### src/rtl/spell_mem_arbiter.sv
// spell_mem_arbiter
//   Shares one spell_mem_dff-style memory between two requesters:
//   port 0 (core) and port 1 (loader/debug). A request is arbitrated in IDLE,
//   its payload is latched onto the mem_* bus, and select is held until the
//   memory reports data_ready (or the access times out). A one-cycle ack
//   (plus err and read data) is returned in RELEASE. RELEASE is also the
//   mandatory deselect cycle that lets the memory re-arm its latency counter.
//
// Parameters
//   FIXED_PRIO  0 = round-robin on ties, 1 = port 0 always wins ties
//   TIMEOUT     cycles in ACCESS without ready before an error ack (0 = never)
//
// Ports
//   clock, reset            rising-edge clock, asynchronous active-high reset
//   pN_req/addr/wdata/type/write   request N (0,1); held until pN_ack
//   pN_ack, pN_err          one-cycle completion pulse and its error flag
//   rdata                   read data in the ack cycle of a read, else 0
//   mem_select/addr/data_in/type/write   memory request bus (latched)
//   mem_data_out, mem_data_ready         memory response
//   busy                    arbiter not idle
//   timeout_flag            sticky, set by any timeout, cleared by reset
module spell_mem_arbiter #(
    parameter int FIXED_PRIO = 0,
    parameter int TIMEOUT    = 15
) (
    input  logic       clock,
    input  logic       reset,
    input  logic       p0_req,
    input  logic [7:0] p0_addr,
    input  logic [7:0] p0_wdata,
    input  logic [1:0] p0_type,
    input  logic       p0_write,
    output logic       p0_ack,
    output logic       p0_err,
    input  logic       p1_req,
    input  logic [7:0] p1_addr,
    input  logic [7:0] p1_wdata,
    input  logic [1:0] p1_type,
    input  logic       p1_write,
    output logic       p1_ack,
    output logic       p1_err,
    output logic [7:0] rdata,
    output logic       mem_select,
    output logic [7:0] mem_addr,
    output logic [7:0] mem_data_in,
    output logic [1:0] mem_type,
    output logic       mem_write,
    input  logic [7:0] mem_data_out,
    input  logic       mem_data_ready,
    output logic       busy,
    output logic       timeout_flag
);

    // Memory type encodings understood by the memory; anything else is rejected.
    localparam logic [1:0] MEM_TYPE_DATA = 2'b00;
    localparam logic [1:0] MEM_TYPE_CODE = 2'b01;

    localparam logic [1:0] ST_IDLE    = 2'd0;
    localparam logic [1:0] ST_ACCESS  = 2'd1;
    localparam logic [1:0] ST_RELEASE = 2'd2;
    localparam logic [1:0] ST_ERRACK  = 2'd3;

    localparam logic [7:0] TIMEOUT_CNT = TIMEOUT[7:0];
    localparam logic       USE_FIXED   = (FIXED_PRIO != 0);
    localparam logic       USE_TIMEOUT = (TIMEOUT != 0);

    logic [1:0] state;
    logic       gnt;        // port owning the current transaction
    logic       last_gnt;   // port granted most recently (round-robin pointer)
    logic [7:0] timer;

    logic       grant_p1;
    logic [7:0] sel_addr;
    logic [7:0] sel_wdata;
    logic [1:0] sel_type;
    logic       sel_write;
    logic       type_ok;
    logic       timed_out;

    // Tie-break: fixed priority picks port 0; round-robin picks the port not
    // granted last. last_gnt resets to 1 so port 0 wins the first tie.
    always_comb begin
        grant_p1 = p1_req;
        if (p0_req && p1_req)
            grant_p1 = USE_FIXED ? 1'b0 : ~last_gnt;
    end

    always_comb begin
        sel_addr  = grant_p1 ? p1_addr  : p0_addr;
        sel_wdata = grant_p1 ? p1_wdata : p0_wdata;
        sel_type  = grant_p1 ? p1_type  : p0_type;
        sel_write = grant_p1 ? p1_write : p0_write;
        type_ok   = (sel_type == MEM_TYPE_DATA) || (sel_type == MEM_TYPE_CODE);
        timed_out = USE_TIMEOUT && (timer == TIMEOUT_CNT);
    end

    assign mem_select = (state == ST_ACCESS);
    assign busy       = (state != ST_IDLE);

    always_ff @(posedge clock or posedge reset) begin
        if (reset) begin
            state        <= ST_IDLE;
            gnt          <= 1'b0;
            last_gnt     <= 1'b1;
            timer        <= 8'd0;
            p0_ack       <= 1'b0;
            p0_err       <= 1'b0;
            p1_ack       <= 1'b0;
            p1_err       <= 1'b0;
            rdata        <= 8'd0;
            mem_addr     <= 8'd0;
            mem_data_in  <= 8'd0;
            mem_type     <= 2'd0;
            mem_write    <= 1'b0;
            timeout_flag <= 1'b0;
        end else begin
            // ack/err/rdata are single-cycle pulses; they are only set on the
            // transition into RELEASE.
            p0_ack <= 1'b0;
            p0_err <= 1'b0;
            p1_ack <= 1'b0;
            p1_err <= 1'b0;
            rdata  <= 8'd0;
            case (state)
                ST_IDLE: begin
                    if (p0_req || p1_req) begin
                        gnt         <= grant_p1;
                        mem_addr    <= sel_addr;
                        mem_data_in <= sel_wdata;
                        mem_type    <= sel_type;
                        mem_write   <= sel_write;
                        state       <= type_ok ? ST_ACCESS : ST_ERRACK;
                    end
                end
                ST_ACCESS: begin
                    if (timer != 8'hFF)
                        timer <= timer + 8'd1;
                    // Ready takes precedence over a timeout in the same cycle.
                    if (mem_data_ready) begin
                        p0_ack <= ~gnt;
                        p1_ack <= gnt;
                        rdata  <= mem_write ? 8'd0 : mem_data_out;
                        state  <= ST_RELEASE;
                    end else if (timed_out) begin
                        p0_ack       <= ~gnt;
                        p1_ack       <= gnt;
                        p0_err       <= ~gnt;
                        p1_err       <= gnt;
                        timeout_flag <= 1'b1;
                        state        <= ST_RELEASE;
                    end
                end
                ST_ERRACK: begin
                    // Bad type: the memory is never selected. The error ack is
                    // issued through RELEASE like every other completion, so the
                    // ack cycle always precedes IDLE and a requester dropping req
                    // after its ack is never mistaken for a new request.
                    p0_ack <= ~gnt;
                    p1_ack <= gnt;
                    p0_err <= ~gnt;
                    p1_err <= gnt;
                    state  <= ST_RELEASE;
                end
                default: begin // ST_RELEASE: deselect cycle
                    last_gnt <= gnt;
                    timer    <= 8'd0;
                    state    <= ST_IDLE;
                end
            endcase
        end
    end

endmodule

### config.mk
export PLATFORM = ihp-sg13g2
export DESIGN_NAME = spell_mem_arbiter
export DESIGN_NICKNAME = d
export VERILOG_FILES = /design/src/rtl/spell_mem_arbiter.sv
export SDC_FILE = /design/constraint.sdc
export NUM_CORES = 1
export LEC_CHECK = 0
export BUFFER_PORTS_ARGS = -buffer_cell sg13g2_buf_1
export CORE_MARGIN = 30
export CORE_UTILIZATION = 44
export CTS_CLUSTER_DIAMETER = 200
export DETAILED_ROUTE_END_ITERATION = 10
export PLACE_DENSITY = 0.81
export SYNTH_ARGS = -nofsm -noshare
export SYNTH_HDL_FRONTEND = slang
export SYNTH_SLANG_ARGS = --single-unit
### constraint.sdc
create_clock -name clock -period 3.2 [get_ports clock]
set_input_delay 0.48 -clock clock [delete_from_list [all_inputs] [get_ports clock]]
set_output_delay 0.48 -clock clock [all_outputs]
set_load 0.01 [all_outputs]
## After elaboration in Yosys (flattened, before gate mapping)

Index checks and enable logic that the tools add are counted.

- Equal/unequal tests: 8
- $add $sub $neg: 1
- Reductions and logical operators: 12
- Bitwise operators: 4
- Multiplexer cells: 25

Operators with widths:

| kind | count |
|---|---|
| two-way mux 8 bit | 6 |
| case mux 8 bit (2 select lines) | 1 |
| two-way mux 2 bit | 5 |
| adder 8 x 1 -> 8 bit (second input constant) | 1 |
| equality test 8 x 4 -> 1 bit (second input constant) | 1 |
| two-way mux 1 bit | 8 |
| != test 8 bit (second input constant) | 1 |
| case mux 1 bit (2 select lines) | 4 |
| case mux 2 bit (3 select lines) | 1 |
| AND reduction 2 bit | 3 |
| equality test 2 x 1 -> 1 bit (second input constant) | 2 |
| zero test 2 bit | 2 |
| NOT 1 bit | 4 |
| != test 3 x 1 -> 1 bit (second input constant) | 1 |
| AND reduction 3 bit | 1 |
| OR reduction 3 bit | 1 |
| equality test 2 bit (second input constant) | 1 |
| logical OR 1 bit | 2 |
| != test 2 x 1 -> 1 bit (second input constant) | 1 |
| != test 2 bit (second input constant) | 1 |
| nonzero test 2 bit | 1 |
| OR reduction 2 bit | 1 |
| logical AND 1 bit | 1 |

- Bits in registers: 44
- Output and inout port bits: 34
- Bits of input ports: 51
- Logic and storage cells: 64

## Logic depth before layout (Yosys ltp)

Gate-level depths: netlist of run 1.

- Word-level depth: 8
- Gate-level depth with buffers: 6

## Least setup slack after synthesis of run 1

Ideal clock, no wire load.

- Path kind: input to register
- Start: input port p0_req
- End: register mem_addr[0]
- Arrival: 1.072 ns
- Stages on the path: 5
- Path slack: 2.006 ns
- Required time: 3.078 ns
- Path through: inv_2 > o21ai_1 > buf_8 > mux2_1 > mux2_1

- Word-level cells in the longest chain between the ends: 3
- Elaborated cells on any way between the ends: 5
- Those cells by class: mux: 2; reduce/logical: 3

RTL lines:

| item | line | source |
|---|---|---|
| start, declared | 28 | `input logic p0_req,` |
| logical AND 1 bit | 84 | `if (p0_req && p1_req)` |
| two-way mux 1 bit | 84 |  |
| two-way mux 8 bit | 89 | `sel_addr = grant_p1 ? p1_addr : p0_addr;` |
| end signal, assigned | 128 | `mem_addr <= sel_addr;` |
| end, declared | 44 | `output logic [7:0] mem_addr,` |

Several ways; a longest one is shown, not always the timed one.
A chain may end at the register's enable or synchronous reset.

## Worst setup path after layout of run 1

- Start: register state[1]
- End: output port mem_select

- Word-level cells in the longest chain between the ends: 1

RTL lines:

| item | line | source |
|---|---|---|
| start, declared | 67 | `logic [1:0] state;` |
| start signal, assigned | 132 | `state <= type_ok ? ST_ACCESS : ST_ERRACK;` |
| equality test 2 x 1 -> 1 bit | 97 | `assign mem_select = (state == ST_ACCESS);` |
| end, declared | 43 | `output logic mem_select,` |

Every way passes these cells.

==> impl_metrics.tcl, run 1 <==
set metrics [dict create \
    worstPathRequired_ns 2.72 \
    path_clk_slew_ns 0.04 \
    io_pins 85 \
    finalHoldViolCount 0 \
    drc 0 \
    routabilityCongestion 0.562 \
    grt.overflow.total 0 \
    areaGrowthSynthToFinish_pct 19.6 \
    dr.max_layer_used "Metal4" \
    taps 0 \
    final_nets 325 \
    vias 1521 \
    cts_buffer_depth 2 \
    antenna_cells 0 \
    cts_setup_buffers 0 \
    synth.cell_area_sq_um 3740 \
    ant_nets 0 \
    synth.avg_cell_area_sq_um 21.7 \
    route.metal3.wl_mm 3.83 \
    cpMaxStageDelayCell "dfrbpq_1" \
    die_w_um 152 \
    dp_slack_ns 1.58 \
    intPower_mw 1.33 \
    syn_inst 172 \
    maxSlewHeadroom_pct 86.4 \
    grt_usage_pct 4.76 \
    fin_setup_tns_ns 0 \
    grt_setup_unrepaired "no" \
    endpoint_kind "primary output" \
    run_status "complete, no violations" \
    yosysUniqueCellTypes 25 \
    wl_metal4_um 22 \
    start_util_pct 45.0 \
    hpwlAfterDp_mm 6.73 \
    clock_latency_ns 0.23 \
    p_comb_share_pct 26.3 \
    p_leak_nw 261 \
    fmax_mhz 676 \
    p_switching_mw 0.416 \
    cpMostUsedCell "buf_1" \
    p_per_area_nw_per_um2 390 \
    layoutNonFillerInstCount 276 \
    clockPowerShare_pct 12.8 \
    fp-row-count 24 \
    seq_area_frac_synth_pct 57.6 \
    design.core.area_sq_um 8320 \
    drtIter0Drc 47 \
    die_area_sq_um 23200 \
    fillerInstances 463 \
    finClkSkew_ns 0.00455 \
    wl_per_cell_um 28.8 \
    antenna_found_initial 0 \
    drv_slew 0 \
    cts_resized 0 \
    crit_fanout 7 \
    io_buffers 84 \
    cts_inserted_buffers 9 \
    ys_seq_elements 44 \
    sw_frac_of_total_pct 23.8 \
    cap_violations 0 \
    drive_gt1_share_pct 5.07 \
    setup-violations-final 0 \
    numClockSinks 44 \
    cts_root_buf "buf_4" \
    ys.warnings.count 1 \
    critical_path_class "register to primary output" \
    grt_pass1_vias 1701 \
    grt_pass1_wl_mm 12.0 \
    drt_wl_total_mm 7.96 \
    cp_cell_sequence "buf_1, nand2b_2, inv_1, buf_1" \
    worst_slack_ns 1.72 \
    worst_pin_slew_ns 0.342 \
    fin_crit_sh_pct 46.2 \
    vias_per_cell 5.51 \
    wl_metal2_mm 4.10 \
    p_seq_share_pct 60.9 \
    htree_levels 3 \
    tritoncts "built" \
    dr.pass1.iters 4 \
    placed_cells 263 \
    grt_start_max_net_pins 9 \
    critPathMaxStageDelay_ns 0.20 \
    drv_fanout 0 \
    hold_class "register to register" \
    critPathLaunchType "register" \
    die_h_um 152 \
    ff2ff_setup_slack_ns 1.98 \
    vdd_drop_max_mv 1.62 \
    postCtsHoldBufs 0 \
    crit_arrival_ns 1.00 \
    syn_nets 223 \
    min_period_ns 1.48 \
]
-- cell type report --
class                   count  area (sq um)  area share [%]
clock buffers               9           131            2.92
clock inverters             4          21.8           0.487
inverters                   9          50.8            1.14
multi-input cells         112          1400            31.3
flip-flops and latches     44          2160            48.2
repair buffers             98           711            15.9
-- cells in the final DEF, fill, tap and decap left out --
| cell | n |
|---|---|
| a21o_1 | 2 |
| a21oi_1 | 7 |
| a221oi_1 | 5 |
| a22oi_1 | 1 |
| and2_1 | 9 |
| and3_1 | 5 |
| and4_1 | 1 |
| buf_1 | 98 |
| buf_4 | 9 |
| dfrbpq_1 | 44 |
| inv_1 | 12 |
| inv_2 | 1 |
| mux2_1 | 37 |
| nand2_1 | 12 |
| nand2b_2 | 1 |
| nand3_1 | 4 |
| nand3b_1 | 1 |
| nand4_1 | 2 |
| nor2_1 | 8 |
| nor2_2 | 2 |
| nor3_1 | 2 |
| nor3_2 | 1 |
| nor4_1 | 1 |
| o21ai_1 | 8 |
| or2_1 | 3 |
-- routing by layer --
metal / vias to the layer above / global-route usage, %
Metal5: - / 0
Metal4: 0 / 0
Metal3: 7 / 8.05
Metal2: 666 / 11.3
Metal1: 848 / -
-- stage by stage --
| step | hold WS, ns | cell area [sq um] | total power [mW] | util [%] |
|---|---|---|---|---|
| global placement | 0.259 | 4320 | 1.53 | 51.9 |
| global route | 0.294 | 4470 | 1.84 | 53.8 |
| CTS | 0.271 | 4470 | 1.77 | 53.8 |
| detailed placement | 0.258 | 4320 | 1.54 | 51.9 |
| floorplan | 0.264 | 3740 | 1.40 | - |
| finish | 0.273 | 4470 | 1.74 | 53.8 |
-- sequential cells by signal, summed over array words and instances, names as in the netlist, 2 cells and up --
register,cells
timer,8
mem_addr,8
state,2
mem_data_in,8
mem_type,2
rdata,8
-- critical path: cells and delay by family (launching register included) --
kind	cells	cell delay [ns]
flip-flops	1	0.20
AND/OR/NAND/NOR	1	0.18
buffers and inverters	3	0.39
-- Yosys cell counts (all sizes together) --
cell,number,area share [%]
nor3,3,0.92
and4,1,0.39
or2,3,0.73
a21oi,7,1.7
dfrbpq,44,58
a221oi,5,1.9
o21ai,8,1.9
nand2,12,2.3
nand3,4,0.97
inv,9,1.4
and2,9,2.2
and3,5,1.7
nand4,2,0.58
nand3b,1,0.34
a22oi,1,0.29
nor2,10,2.1
a21o,2,0.68
nor4,1,0.29
buf,7,3.5
mux2,37,18
nand2b,1,0.39
-- power by group through the flow --
stage | Combinational (mW) | Clock, mW | Sequential [mW]
CTS | 0.473 | 0.229 | 1.06
floorplan | 0.310 | 0 | 1.09
global placement | 0.456 | 0 | 1.07
finish | 0.459 | 0.223 | 1.06
detailed placement | 0.470 | 0 | 1.07
global route | 0.512 | 0.250 | 1.08
-- worst paths after layout --
| kind | depth (start not counted) | start | to |
|---|---|---|---|
| max in group asynchronous | 5 | reset | mem_addr[3]$_DFFE_PP0P_ |
| min | 1 | state[1]$_DFFE_PP0P_ | state[0]$_DFFE_PP0P_ |
| min in group asynchronous | 2 | reset | p1_ack$_DFF_PP0_ |
| max reg2reg | 4 | last_gnt$_DFFE_PP1N_ | mem_data_in[6]$_DFFE_PP0P_ |
| min reg2reg | 1 | state[1]$_DFFE_PP0P_ | state[0]$_DFFE_PP0P_ |
| max | 4 | state[1]$_DFFE_PP0P_ | mem_select |
-- cell families (layout without fill, tap and decap cells) --
group           after synthesis  count (layout)  share of synthesized area, %
compound gates               23              23                          6.55
buf+inv                      16             120                          4.90
flops                        44              44                          57.6
mux                          37              37                          18.0
simple gates                 52              52                          13.0
No activity file was read; power rests on OpenSTA's default activity.
==> run 2: changes to the inputs <==
==> constraint.sdc (replaced) <==
create_clock -name clock -period 1.5 [get_ports clock]
set_input_delay 0.225 -clock clock [delete_from_list [all_inputs] [get_ports clock]]
set_output_delay 0.225 -clock clock [all_outputs]
set_load 0.01 [all_outputs]
==> impl_metrics.tcl, run 2 (synthesis gave the netlist of run 1 again) <==
set metrics [dict create \
    run_status "complete, no violations" \
    mostFrequentLayoutCell "buf_1" \
    dp_slack_ns 0.225 \
    holdPathEnd "rdata[2]$_DFF_PP0_" \
    drt_wl_total_mm 8.03 \
    crit_arrival_ns 1.27 \
    wl_metal4_um 154 \
    p_leak_nw 261 \
    routabilityCongestion 0.565 \
    worstReg2RegEnd "mem_data_in[6]$_DFFE_PP0P_" \
    stdcell_area_sq_um 4530 \
    grt_usage_pct 4.78 \
    vias 1555 \
    vias_per_cell 5.61 \
    taps 0 \
    wl_per_cell_um 29.0 \
    drtIter0Drc 67 \
    setup-violations-final 0 \
    min_path_cells 2 \
    hold_class "input pin to register" \
    finClkSkew_ns 0.00646 \
    die_w_um 152 \
    crit_fanout 8 \
    drive_gt1_share_pct 6.14 \
    drv_slew 0 \
    design.core.area_sq_um 8320 \
    ant_nets 0 \
    endpoint_kind "register" \
    wl_metal2_mm 4.04 \
    worstRegToRegCells 4 \
    critical_path_class "register to register" \
    cts_buffer_depth 2 \
    cpMaxStageDelayCell "buf_1" \
    cp_cell_sequence "or2_1, nor2_2, buf_1, mux2_1" \
    path_delay_family "simple AND/OR/NAND/NOR gates" \
    htree_levels 3 \
    tritoncts "built" \
    grt_start_max_net_pins 9 \
    drv_fanout 0 \
    intPower_mw 2.85 \
    fin_crit_sh_pct 77.5 \
    die_h_um 152 \
    final_nets 326 \
    sw_frac_of_total_pct 23.6 \
    grt.overflow.total 0 \
    grt_setup_unrepaired "no" \
    clockPowerShare_pct 12.9 \
    fin_setup_tns_ns 0 \
    r2r-start "state[1]$_DFFE_PP0P_" \
    min_period_ns 1.16 \
    critPathLaunchType "register" \
    path_clk_slew_ns 0.04 \
    p_per_area_nw_per_um2 824 \
    hpwlAfterDp_mm 6.70 \
    vdd_drop_max_mv 4.80 \
    grt_pass1_vias 1710 \
    maxSlewHeadroom_pct 82.6 \
    cts_root_buf "buf_4" \
    ff2ff_setup_slack_ns 0.34 \
    dr.pass1.iters 4 \
    worst_slack_ns 0.337 \
    p_seq_share_pct 61.0 \
    worstPathRequired_ns 1.61 \
    postCtsHoldBufs 0 \
    grt_pass1_wl_mm 12.1 \
    route.metal3.wl_mm 3.84 \
    critPathMaxStageDelay_ns 0.26 \
    finalHoldViolCount 0 \
    layout_common_cells "96 x buf_1, 44 x dfrbpq_1, 37 x mux2_1" \
    holdCritStartpoint "mem_data_out[2]" \
    critPathBufInv 1 \
    fmax_mhz 860 \
    io_buffers 84 \
    worst_pin_slew_ns 0.437 \
    drc 0 \
    cts_inserted_buffers 9 \
    fp-row-count 24 \
    clock_latency_ns 0.22 \
    cts_resized 0 \
    start_util_pct 45.0 \
    p_switching_mw 0.882 \
    antenna_found_initial 0 \
    io_pins 85 \
    areaGrowthSynthToFinish_pct 21.1 \
    die_area_sq_um 23200 \
    antenna_cells 0 \
    cts_setup_buffers 0 \
    p_comb_share_pct 26.1 \
    placed_area_sq_um 4370 \
    cap_violations 0 \
    numClockSinks 44 \
]
run 2: per-layer routing:
metal | GRT usage, % | up-vias | part of all wire [%]
Metal4 | 0 | 0 | 1.9
Metal5 | 0 | - | 0
Metal3 | 8.01 | 24 | 48
Metal1 | - | 845 | -
Metal2 | 11.5 | 686 | 50
run 2: final cells by class:
cell class                 instances  area, sq um
sequential                        44         2160
multi-input combinational        112         1400
fill                             455         3790
clock buffer                       9          131
timing repair buffer              99          767
clock inverter                     4         21.8
inverter                           9         50.8
run 2: worst max path at each step:
stage / start / end / depth (start not counted)
after floorplan: reset / gnt$_DFFE_PP0P_ / 1
after CTS: state[1]$_DFFE_PP0P_ / mem_data_in[5]$_DFFE_PP0P_ / 4
final: state[1]$_DFFE_PP0P_ / mem_data_in[6]$_DFFE_PP0P_ / 4
after detailed placement: p0_req / mem_data_in[5]$_DFFE_PP0P_ / 6
after global placement: p0_req / mem_addr[4]$_DFFE_PP0P_ / 6
after global routing: state[1]$_DFFE_PP0P_ / mem_data_in[5]$_DFFE_PP0P_ / 4
run 2: worst register-to-register path: cells and delay by family, from the launching register on:
family	cells	stage delay [ns]
buffers and inverters	1	0.26
muxes	1	0.21
and+or+nand+nor	2	0.34
DFF	1	0.24
run 2: metrics by stage:
step	hold WS, ns	cells	util, %	total power, mW
after floorplan	0.264	172	-	2.98
after global placement	0.271	264	52.6	3.28
after detailed placement	0.277	264	52.6	3.31
after CTS	0.128	277	54.4	3.79
after global routing	0.128	277	54.4	3.94
final	0.146	277	54.4	3.73
run 2: power by group through the flow:
stage / registers, mW / logic, mW / clock network, mW
detailed placement: 2.30 / 1.01 / 0
finish: 2.28 / 0.974 / 0.481
CTS: 2.28 / 1.01 / 0.503
global placement: 2.30 / 0.982 / 0
floorplan: 2.32 / 0.662 / 0
global route: 2.31 / 1.09 / 0.540
==> run 3: changes to the inputs <==
--- a/config.mk
+++ b/config.mk
@@ -5,6 +5,7 @@
 export SDC_FILE = /design/constraint.sdc
 export NUM_CORES = 1
 export LEC_CHECK = 0
+export ABC_AREA = 1
 export BUFFER_PORTS_ARGS = -buffer_cell sg13g2_buf_1
 export CORE_MARGIN = 30
 export CORE_UTILIZATION = 44
==> constraint.sdc (replaced) <==
create_clock -name clock -period 1.1 [get_ports clock]
set_input_delay 0.165 -clock clock [delete_from_list [all_inputs] [get_ports clock]]
set_output_delay 0.165 -clock clock [all_outputs]
set_load 0.01 [all_outputs]
==> impl_metrics.tcl, run 3 <==
set metrics [dict create \
    run_status "complete, no violations" \
    antenna_cells 0 \
    clock_latency_ns 0.23 \
    fin_setup_tns_ns 0 \
    seq_area_frac_synth_pct 59.8 \
    ff_latch_area_sq_um 2160 \
    intPower_mw 3.66 \
    p_per_area_nw_per_um2 1110 \
    hpwlAfterDp_mm 7.15 \
    die_area_sq_um 22700 \
    fmax_mhz 997 \
    r2r-start "timer[1]$_DFFE_PP0P_" \
    worstReg2RegEnd "timer[1]$_DFFE_PP0P_" \
    critPathBufInv 0 \
    start_util_pct 46.0 \
    yosysMostFrequentCell "dfrbpq_1" \
    multi_input_comb_area_sq_um 1150 \
    crit_cells 6 \
    p_seq_share_pct 60.3 \
    postCtsHoldBufs 0 \
    min_period_ns 1.00 \
    drv_slew 0 \
    ys.warnings.count 1 \
    finClkSkew_ns 0.00534 \
    design.core.area_sq_um 7850 \
    holdWs_ns 0.0842 \
    drive_gt1_share_pct 7.67 \
    critPathMaxStageDelay_ns 0.21 \
    worstRegToRegCells 6 \
    drc 0 \
    synth_area_leaders "dfrbpq_1 60%, nand2_1 7.4%, inv_1 5.7%" \
    mostFrequentLayoutCell "buf_1" \
    worst_slack_ns 0.0968 \
    synth.cell_area_sq_um 3610 \
    finalHoldViolCount 0 \
    antenna_found_initial 0 \
    grt_setup_unrepaired "no" \
    crit_arrival_ns 1.11 \
    dp_slack_ns 0.0740 \
    vdd_drop_max_mv 22.9 \
    cts_inserted_buffers 9 \
    p_leak_nw 227 \
    tritoncts "built" \
    syn_nets 272 \
    fin_crit_sh_pct 91.2 \
    fillerInstances 435 \
    synth.avg_cell_area_sq_um 16.3 \
    setup-violations-final 0 \
    cts_buffer_depth 2 \
    routabilityCongestion 0.564 \
    cp_cell_sequence "nand2_2, nor3_2, nand4_1, nand2_2, nand4_1, nand2_1" \
    worstSetupEndpoint "timer[1]$_DFFE_PP0P_" \
    path_delay_family "simple AND/OR/NAND/NOR gates" \
    htree_levels 3 \
    hold_class "input pin to register" \
    ff2ff_setup_slack_ns 0.1 \
    wl_per_cell_um 25.3 \
    grt_pass1_vias 1920 \
    vias_per_cell 5.37 \
    crit_fanout 7 \
    critPathLaunchType "register" \
    synth.top_cell.area_share_pct 59.8 \
    io_buffers 84 \
    p_comb_share_pct 26.5 \
    finalPower_mw 5.03 \
    worstPathRequired_ns 1.21 \
    drtIter0Drc 95 \
    critical_path_class "register to register" \
    clockPowerShare_pct 13.2 \
    p_switching_mw 1.37 \
    synth_area_leader_cell "dfrbpq_1" \
    taps 0 \
    drv_fanout 0 \
    grt.overflow.total 0 \
    areaGrowthSynthToFinish_pct 25.3 \
    ys.flop_type "dfrbpq_1" \
    sw_frac_of_total_pct 27.3 \
    stdcell_area_sq_um 4520 \
    grt_usage_pct 5.19 \
    layoutNonFillerInstCount 339 \
    cts_root_buf "buf_4" \
    syn_inst 221 \
    worst_pin_slew_ns 0.212 \
    fp-row-count 23 \
    drt_wl_total_mm 8.56 \
    yosysUniqueCellTypes 21 \
    placed_cells 323 \
    dr.pass1.iters 4 \
    grt_pass1_wl_mm 12.6 \
    die_w_um 151 \
    layout_common_cells "106 x buf_1, 43 x dfrbpq_1, 41 x inv_1" \
    cpMaxStageDelayCell "dfrbpq_1" \
    final_nets 388 \
    critPathLaunch "timer[1]$_DFFE_PP0P_" \
    maxSlewHeadroom_pct 91.5 \
    path_clk_slew_ns 0.04 \
    endpoint_kind "register" \
    vias 1819 \
    ys_seq_elements 44 \
    io_pins 85 \
    die_h_um 151 \
    numClockSinks 44 \
    placed_area_sq_um 4340 \
    synth_common_cells "44 x dfrbpq_1, 38 x inv_1, 37 x nand2_1" \
    ant_nets 0 \
    final_core_util_pct 57.6 \
    cap_violations 0 \
    grt_start_max_net_pins 9 \
]
[run 3: logic make-up (layout without fill, tap and decap cells)]
| kind of cell | Yosys count | count (layout) | synth area share [%] |
|---|---|---|---|
| AND/OR/NAND/NOR | 85 | 85 | 20.0 |
| buffers and inverters | 48 | 166 | 8.36 |
| flip-flops | 44 | 44 | 59.8 |
| AO/OA/AOI/OAI | 44 | 44 | 11.9 |
[run 3: per-layer routing]
metal / track usage [%] / vias to the layer above / wire (um)
Metal1: - / 995 / -
Metal2: 11.7 / 801 / 4130
Metal3: 9.24 / 23 / 4320
Metal4: 0.0206 / 0 / 113
Metal5: 0 / - / 0
[run 3: timing repair]
| action | in CTS | in global routing |
|---|---|---|
| gates resized for setup | 0 | 1 |
| endpoints found under the setup margin | 0 | 5 |
| setup buffers | 0 | 3 |
| endpoints found under the hold margin | 0 | 0 |
[run 3: worst min-delay path by stage]
stage                                     from                   end  slack, ns  depth (start not counted)
after global routing           mem_data_out[1]    rdata[1]$_DFF_PP0_       0.06                          3
after global placement    timer[7]$_DFFE_PP0P_  timer[7]$_DFFE_PP0P_       0.28                          2
after floorplan                mem_data_out[0]    rdata[0]$_DFF_PP0_       0.25                          2
after CTS                      mem_data_out[1]    rdata[1]$_DFF_PP0_       0.08                          3
after detailed placement  timer[7]$_DFFE_PP0P_  timer[7]$_DFFE_PP0P_       0.28                          2
final                          mem_data_out[5]    rdata[5]$_DFF_PP0_       0.08                          3
[run 3: tightest hold or removal path: cells and delay by family]
| kind | cells | cell delay (ns) |
|---|---|---|
| and+or+nand+nor | 1 | 0.03 |
| buffers and inverters | 2 | 0.08 |
[run 3: power groups by stage]
stage          logic [mW]  clock network [mW]  registers, mW
2_1_floorplan       0.713                   0           3.12
3_3_place_gp         1.31                   0           3.05
3_5_place_dp         1.36                   0           3.05
4_1_cts              1.36               0.681           3.03
5_1_grt              1.51               0.744           3.07
6_report             1.33               0.665           3.03
[run 3: area by class of cell]
class,instances,area share [%]
inverters,41,5.18
clock buffers,9,2.89
repair buffers,112,18.2
flip-flops and latches,44,47.8
clock inverters,4,0.482
multi-input cells,129,25.4
